<file path="config.mk">
export PLATFORM = ihp-sg13g2
export DESIGN_NAME = mem_arbiter
export DESIGN_NICKNAME = d
export VERILOG_FILES = /design/src/rtl/mem_pkg.sv /design/src/rtl/reg_bank.sv /design/src/rtl/mem_arbiter.sv
export SDC_FILE = /design/constraint.sdc
export NUM_CORES = 1
export LEC_CHECK = 0
export ABC_AREA = 1
export BUFFER_PORTS_ARGS = -buffer_cell sg13g2_buf_2
export CORE_UTILIZATION = 55
export DETAILED_ROUTE_END_ITERATION = 10
export PLACE_DENSITY = 0.87
export SYNTH_ARGS = -nofsm -noshare
export SYNTH_HDL_FRONTEND = slang
export SYNTH_SLANG_ARGS = --single-unit
</file>
<file path="constraint.sdc">
create_clock -name clk -period 1.05 [get_ports clk]
set_input_delay 0.1575 -clock clk [delete_from_list [all_inputs] [get_ports clk]]
set_output_delay 0.1575 -clock clk [all_outputs]
set_load 0.01 [all_outputs]
</file>
<file path="src/rtl/mem_pkg.sv">
// Shared defaults and FSM encoding for the two-port memory arbiter.
// Latency: n/a (type and constant definitions only).
// Backpressure: n/a.
package mem_pkg;

  localparam int DW_DEF = 4;
  localparam int AW_DEF = 2;

  typedef enum logic {
    IDLE   = 1'b0,
    ACCESS = 1'b1
  } state_t;

endpackage

</file>
<file path="src/rtl/reg_bank.sv">
// Flip-flop word storage: one synchronous write port, one combinational read port.
// Latency: write lands on the clock edge; the read port reflects the stored word in the same cycle.
// Backpressure: none; every asserted write is accepted.
module reg_bank
  import mem_pkg::*;
#(
  parameter int DW = DW_DEF,
  parameter int AW = AW_DEF
) (
  input  logic          clk,
  input  logic          Re,
  input  logic          wr_en,
  input  logic [AW-1:0] wr_addr,
  input  logic [DW-1:0] wr_dat,
  input  logic [AW-1:0] rd_addr,
  output logic [DW-1:0] rd_dat
);

  logic [DW-1:0] words [2**AW];

  // Storage words: cleared by reset, otherwise updated by the single write port.
  always_ff @(posedge clk or negedge Re) begin
    if (!Re) begin
      for (int i = 0; i < 2**AW; i++) begin
        words[i] <= '0;
      end
    end else if (wr_en) begin
      words[wr_addr] <= wr_dat;
    end
  end

  assign rd_dat = words[rd_addr];

endmodule

</file>
<file path="src/rtl/mem_arbiter.sv">
// Round-robin arbiter granting two requesters one-at-a-time access to a shared word bank.
// Latency: request sampled at edge k -> grant in cycle k+1 -> write visible / rvalid in cycle k+2.
// Backpressure: requesters hold req until their grant; at most one transaction per two cycles.
module mem_arbiter
  import mem_pkg::*;
#(
  parameter int DW = DW_DEF,
  parameter int AW = AW_DEF
) (
  input  logic          clk,
  input  logic          Re,
  input  logic          req0,
  input  logic          req1,
  input  logic          we0,
  input  logic          we1,
  input  logic [AW-1:0] addr0,
  input  logic [AW-1:0] addr1,
  input  logic [DW-1:0] wdata0,
  input  logic [DW-1:0] wdata1,
  output logic          gnt0,
  output logic          gnt1,
  output logic [DW-1:0] rdata,
  output logic          rvalid
);

  state_t        state;
  state_t        next_state;
  logic          load;
  logic          win_nxt;
  logic          op_we;
  logic          op_id;
  logic [AW-1:0] op_addr;
  logic [DW-1:0] op_wdata;
  logic          last_win;
  logic          bank_wr_en;
  logic [DW-1:0] bank_rd_dat;

  // State register.
  always_ff @(posedge clk or negedge Re) begin
    if (!Re) begin
      state <= IDLE;
    end else begin
      state <= next_state;
    end
  end

  // Next state, winner selection and grant decode.
  always_comb begin
    next_state = state;
    load       = 1'b0;
    win_nxt    = 1'b0;
    gnt0       = 1'b0;
    gnt1       = 1'b0;
    case (state)
      IDLE: begin
        if (req0 || req1) begin
          load       = 1'b1;
          next_state = ACCESS;
          // Contested: whoever lost last time wins now; otherwise the lone requester.
          win_nxt    = (req0 && req1) ? ~last_win : req1;
        end
      end
      ACCESS: begin
        next_state = IDLE;
        gnt0       = ~op_id;
        gnt1       = op_id;
      end
      default: next_state = IDLE;
    endcase
  end

  // Capture the winner's operation so later input changes cannot disturb it.
  always_ff @(posedge clk or negedge Re) begin
    if (!Re) begin
      op_we    <= 1'b0;
      op_id    <= 1'b0;
      op_addr  <= '0;
      op_wdata <= '0;
    end else if (load) begin
      op_id    <= win_nxt;
      op_we    <= win_nxt ? we1    : we0;
      op_addr  <= win_nxt ? addr1  : addr0;
      op_wdata <= win_nxt ? wdata1 : wdata0;
    end
  end

  // Complete the transaction on the edge leaving ACCESS: read data, rvalid pulse, fairness pointer.
  always_ff @(posedge clk or negedge Re) begin
    if (!Re) begin
      rdata    <= '0;
      rvalid   <= 1'b0;
      last_win <= 1'b1;
    end else begin
      rvalid <= 1'b0;
      if (state == ACCESS) begin
        last_win <= op_id;
        if (!op_we) begin
          rdata  <= bank_rd_dat;
          rvalid <= 1'b1;
        end
      end
    end
  end

  assign bank_wr_en = (state == ACCESS) && op_we;

  reg_bank #(
    .DW(DW),
    .AW(AW)
  ) u_bank (
    .clk    (clk),
    .Re     (Re),
    .wr_en  (bank_wr_en),
    .wr_addr(op_addr),
    .wr_dat (op_wdata),
    .rd_addr(op_addr),
    .rd_dat (bank_rd_dat)
  );

endmodule

</file>
==> results of run 1 <==
==> synthesized netlist by cell type <==
library cell	n
nand2b_2	1
a21oi_1	11
nor3_1	2
inv_2	1
a21oi_2	1
and2_1	2
inv_4	1
nand2_2	4
nor3_2	2
o21ai_1	9
nand2b_1	7
buf_4	2
nor2_1	21
dfrbpq_1	31
inv_1	20
nand3_1	26
nor2_2	4
nand2_1	27
==> worst reg2reg max path: stages (launching register included) <==
cell	delay, ns
dfrbpq_1	0.23
nor2_2	0.17
nand2_2	0.16
nand2b_1	0.07
nand3_1	0.09
nand2_1	0.06
==> cells by family after synthesis <==
group                  synth area share, %
AO/OA/AOI/OAI                         7.29
buffers and inverters                 5.80
flip-flops                            56.5
AND/OR/NAND/NOR                       30.4
==> state kept, by name, indices dropped and copies added (netlist names) <==
signal	count
op_addr	2
last_win	1
state	1
op_we	1
op_id	1
rdata	4
rvalid	1
u_bank.words	16
op_wdata	4
==> layer usage <==
metal / GRT usage [%] / up-vias
Metal1: - / 655
Metal5: 0 / -
Metal2: 18.5 / 555
Metal4: 0.357 / 0
Metal3: 9.25 / 47
==> power by group through the flow <==
| stage | Sequential, mW | Combinational (mW) | Clock [mW] |
|---|---|---|---|
| 5_1_grt | 2.39 | 0.774 | 0.656 |
| 2_1_floorplan | 2.34 | 0.438 | 0 |
| 3_5_place_dp | 2.37 | 0.676 | 0 |
| 6_report | 2.35 | 0.682 | 0.585 |
| 4_1_cts | 2.36 | 0.682 | 0.591 |
| 3_3_place_gp | 2.36 | 0.633 | 0 |
==> area by class of cell <==
type / instances / area (um2)
Fill cell: 230 / 1660
Inverter: 22 / 127
Clock buffer: 9 / 131
Timing Repair Buffer: 32 / 278
Clock inverter: 1 / 5.44
Multi-Input combinational cell: 117 / 1010
Sequential cell: 31 / 1520
==> path summary, 6_finish.rpt <==
check / end / slack [ns] / start
min in group asynchronous: u_bank.words[8] / 0.37 / Re
worst min-delay path: state / 0.15 / req1
worst min register to register: op_wdata[3] / 0.30 / op_wdata[3]
worst max register to register: op_we / 0.14 / state
max in group asynchronous: rdata[2] / 0.60 / Re
worst max-delay path: op_we / 0.14 / state
==> reports/results.ini, run 1 <==
[synth]
synth-seq-cells = 31
ys_seq_area_share_pct = 56.5
syn_area_mm2 = 0.00269
synthTopCellsByArea = dfrbpq_1, nand3_1, nand2_1
yosysWarnings = 1
synth.distinct_cells = 18
syn-num-nets = 190
yosysTopAreaCell = dfrbpq_1
synth_area_per_cell_um2 = 15.6
synth.top_cell.area_share_pct = 56.5
syn_inst = 172

[worst_hold_path]
hold_depth = 3
hold_path.class = primary input to flip-flop

[detailed_routing]
routedWlPerCell_um = 22.3
vias_per_cell = 5.93
drc = 0
dr_wl_metal4_um = 241
vias = 1257
metal3_length_um = 1810
routed.top_layer = Metal4
finalWirelength_um = 4730
first_pass_iters = 4
wl_metal2_um = 2670
drt-initial-drc-count = 85
antenna_left = 0

[final_layout]
drive_above_1_share_pct = 22.6
stdcell_count = 212
final_area_mm2 = 0.00307
finish.utilization_pct = 64.9
area_growth_syn_to_layout_pct = 14.3
diodes = 0
mostFrequentLayoutCells = dfrbpq_1, nand2_1, nand3_1, buf_2
final_common_cell = dfrbpq_1
nNetsFinal = 231

[grt]
antenna_found_initial = 0
grt_pass1_vias = 1250
grt_pass1_wl_um = 7730
grt_max_degree = 9
gr-total-overflow = 0
grt_usage_pct = 6.71

[die]
rows = 18
core-area_mm2 = 0.00474
well_tap_count = 0
die_y_um = 105
start_util_pct = 56.8
design.portCount = 25
die_w_um = 105
die_area_mm2 = 0.0110

[sta]
clock.fmax_mhz = 1100
rsz0062_at_grt = false
whs_ns = 0.146
hold_viol_final = 0
finClkSkew_ns = 0.00586
setup_viol = 0
tns_ns = 0
drv_fanout = 0
final_max_slew_viol_count = 0
final.setup.worst_slack_ns = 0.141
post-route-min-period_ns = 0.909
finalCritPeriodShare_pct = 86.5
slew_headroom_pct = 90.1
max_slew.worst_pin.slew_ns = 0.249

[power]
seqPwrFrac_pct = 65.0
ir_worst_vdd_v = 0.00687
p_clk_share_pct = 16.2
p_switching_mw = 0.829
p_leak_nw = 122
swShare_pct = 22.9
power_mw = 3.62
powerDensity_mw_per_mm2 = 1180
combPwrFrac_pct = 18.9
p_int_mw = 2.79

[worst_setup_path]
critPathCaptureType = flip-flop
path_depth = 5
cp_slowest_cell = dfrbpq_1
crit_path_max_incr_delay_ns = 0.23
worstPathArrival_ns = 1.01
worst_ep_required_time_ns = 1.15
cp-start-kind = flip-flop
critPathTopFamily = simple AND/OR/NAND/NOR gates
path_class = flip-flop to flip-flop
rr_worst_depth = 5
path_max_fanout = 8
crit_path_cell_trace = nor2_2, nand2_2, nand2b_1, nand3_1, nand2_1
critPathBufInv = 0

[clocking]
clockBufferDepth = 2
clock_tree.root_cell = buf_4
cts.sinks = 31
cts_setup_buffers = 0
cts_resized = 0
path_clk_slew_ns = 0.04
cts_tree = built
worstSkewPairLatency_ns = 0.22
htreeDepth = 3
cts_buffers = 9
cts_hold_buf = 0

[place]
io_buffers = 24
place_inst = 202
place_congestion = 0.463
dpl-instance-area_mm2 = 0.00294
dp_hpwl_um = 3690
post-place-ws_ns = 0.147

[run_status]
status = complete, no violations

[job]
cap_violations = 0

(Power assumes the default switching activity.)
==> run 2: changes to the inputs <==
--- a/config.mk
+++ b/config.mk
@@ -7,9 +7,12 @@
 export LEC_CHECK = 0
 export ABC_AREA = 1
 export BUFFER_PORTS_ARGS = -buffer_cell sg13g2_buf_2
-export CORE_UTILIZATION = 55
+export CELL_PAD_IN_SITES_DETAIL_PLACEMENT = 1
+export CELL_PAD_IN_SITES_GLOBAL_PLACEMENT = 1
+export CORE_UTILIZATION = 44
 export DETAILED_ROUTE_END_ITERATION = 10
 export PLACE_DENSITY = 0.87
 export SYNTH_ARGS = -nofsm -noshare
 export SYNTH_HDL_FRONTEND = slang
+export SYNTH_HIERARCHICAL = 1
 export SYNTH_SLANG_ARGS = --single-unit
==> run 2 against run 1 <==
- combinational power grew 8.2%
- synthesized cell count is 13% higher
- clock-buffer cell count stayed put
- critical path depth is 1 lower
- register-to-register slack got worse by 0.04 ns
- sequential share of layout area is 2.7 points lower
- largest cell class unchanged
==> reports/results.ini, run 2 <==
[run_status]
status = complete, no violations

[worst_setup_path]
critPathMostFrequentCell = nand2_1
path_class = flip-flop to flip-flop
worstPathArrival_ns = 1.05  ; +0.04 ns
crit_start = op_addr[0]
critPathCaptureType = flip-flop
crit_path_max_incr_delay_ns = 0.28  ; +0.05 ns
r2r-start = op_addr[0]
cp-start-kind = flip-flop
crit_path_cell_trace = buf_1, nand3_1, nand2_1, nand2_1
path_max_fanout = 8  ; unchanged
rr_worst_depth = 4  ; -1
worst_ep_required_time_ns = 1.15  ; about the same
cp_slowest_cell = dfrbpq_1

[sta]
final.setup.worst_slack_ns = 0.100  ; -0.0413 ns
drv_fanout = 0  ; unchanged
rsz0062_at_grt = false
finClkSkew_ns = 0.00383  ; -0.00203 ns
max_slew.worst_pin.slew_ns = 0.222  ; -0.0268 ns
final_max_slew_viol_count = 0  ; unchanged
whs_ns = 0.178  ; +0.0320 ns
post-route-min-period_ns = 0.950  ; +0.0413 ns
clock.fmax_mhz = 1050  ; -4.3%
setup_viol = 0  ; unchanged
finalCritPeriodShare_pct = 90.5  ; +3.9 points
hold_viol_final = 0  ; unchanged
tns_ns = 0  ; unchanged
slew_headroom_pct = 91.1  ; +1.1 points

[job]
cap_violations = 0  ; unchanged

[grt]
gr-total-overflow = 0  ; unchanged
grt_pass1_vias = 1463  ; +17%
antenna_found_initial = 0  ; unchanged
grt_pass1_wl_um = 8470  ; +9.6%
grt_max_degree = 9  ; unchanged
grt_usage_pct = 5.77  ; -0.94 points

[final_layout]
largest_reg_flops = 16  ; unchanged
largest-register = u_bank/words
stdcell_count = 237  ; +12%
nNetsFinal = 256  ; +11%
final_area_mm2 = 0.00325  ; +5.8%
diodes = 0  ; unchanged
mostFrequentLayoutCells = nand2_1, dfrbpq_1, nand3_1, buf_2, inv_1
finish.utilization_pct = 50.8  ; -14 points
final_common_cell = nand2_1
drive_above_1_share_pct = 18.1  ; -4.5 points
area_growth_syn_to_layout_pct = 12.6
reg_top3 = u_bank/words: 16 flops, op_wdata: 4 flops, rdata: 4 flops

[place]
place_congestion = 0.490  ; +5.9%
place_inst = 227  ; +12%
dp_hpwl_um = 4110  ; +11%
post-place-ws_ns = 0.120  ; -0.0267 ns
dpl-instance-area_mm2 = 0.00312  ; +6.1%
io_buffers = 24  ; unchanged

[synth]
yosysMostFrequentCell = nand2_1
ys.flop_type = dfrbpq_1
ys_seq_area_share_pct = 52.6  ; -3.9 points
yosysWarnings = 4  ; +3
synth.top_cell.area_share_pct = 52.6  ; -3.9 points
syn_area_mm2 = 0.00289  ; +7.4%
synthTopCellsByArea = dfrbpq_1, nand2_1, nand3_1
synth.distinct_cells = 18  ; unchanged
yosysTopAreaCell = dfrbpq_1
synth_commonest_cells = nand2_1, dfrbpq_1, nand3_1
synth_area_per_cell_um2 = 14.9  ; -4.8%
synth-seq-cells = 31  ; unchanged
syn_inst = 194  ; +13%
syn-num-nets = 212  ; +12%

[clocking]
cts_setup_buffers = 0  ; unchanged
cts_buffers = 9  ; unchanged
clockBufferDepth = 2  ; unchanged
htreeDepth = 3  ; unchanged
cts_hold_buf = 0  ; unchanged
cts_resized = 0  ; unchanged
path_clk_slew_ns = 0.04  ; about the same
clock_tree.root_cell = buf_4
cts.sinks = 31  ; unchanged
cts_tree = built
worstSkewPairLatency_ns = 0.22  ; about the same

[power]
powerDensity_mw_per_mm2 = 1140  ; -3.3%
p_clk_share_pct = 15.8  ; -0.4 points
p_leak_nw = 185  ; +51%
seqPwrFrac_pct = 64.3  ; -0.7 points
ir_worst_vdd_v = 0.00965  ; +40%
power_mw = 3.70  ; +2.3%
swShare_pct = 22.7  ; -0.17 points
p_int_mw = 2.86  ; +2.5%
combPwrFrac_pct = 19.9  ; +1.0 points
p_switching_mw = 0.842  ; +1.6%

[detailed_routing]
drc = 0  ; unchanged
first_pass_iters = 4  ; unchanged
routedWlPerCell_um = 21.7  ; -2.6%
antenna_left = 0  ; unchanged
vias_per_cell = 5.47  ; -7.7%
finalWirelength_um = 5150  ; +8.8%
drt-initial-drc-count = 53  ; -38%
vias = 1297  ; +3.2%

[die]
design.portCount = 25  ; unchanged
start_util_pct = 45.1  ; -12 points
die_y_um = 116  ; +11%
die_w_um = 116  ; +11%
core-area_mm2 = 0.00640  ; +35%
rows = 21  ; +3
die_area_mm2 = 0.0135  ; +22%
well_tap_count = 0  ; unchanged

[worst_hold_path]
min_from = req1
hold_path.class = primary input to flip-flop
hold_depth = 3  ; unchanged

-- run 2: power by group through the flow --
stage	combinational (mW)	clock, mW	sequential [mW]
floorplan	0.534	0	2.36
global placement	0.716	0	2.38
detailed placement	0.743	0	2.40
CTS	0.746	0.604	2.39
global route	0.841	0.656	2.42
finish	0.738	0.584	2.38
-- run 2: logic make-up (layout without fill, tap and decap cells) --
group / after synthesis / in the layout / synth area share (%)
buffers and inverters: 22 / 65 / 6.91
AOI/OAI and AO/OA: 3 / 3 / 1.13
DFF: 31 / 31 / 52.6
muxes: 4 / 4 / 2.51
and+or+nand+nor: 134 / 134 / 36.9
-- run 2: area by class of cell --
type	instances	area (um2)
inverter	20	131
clock buffer	9	131
multi-input combinational	141	1170
sequential	31	1520
fill	477	3150
clock inverter	1	5.44
timing repair buffer	35	298
-- run 2: worst max-delay path, delay by kind of cell, from the launching register on --
kind | cells | cell delay [ns]
flip-flops | 1 | 0.28
buffers and inverters | 1 | 0.20
AND/OR/NAND/NOR | 3 | 0.36
-- run 2: worst paths after layout --
check / endpoint / slack [ns]
worst max-delay path: u_bank/words[0] / 0.10
worst min-delay path: state / 0.18
worst max register to register: u_bank/words[0] / 0.10
worst min register to register: u_bank/words[15] / 0.29
max in group asynchronous: rdata[1] / 0.57
min in group asynchronous: u_bank/words[9] / 0.19
-- run 2: layer usage --
metal	up-vias	track usage, %	routed length, um
Metal4	0	0.0702	41
Metal1	713	-	-
Metal2	573	14.7	2850
Metal5	-	0	0
Metal3	11	9.05	2250
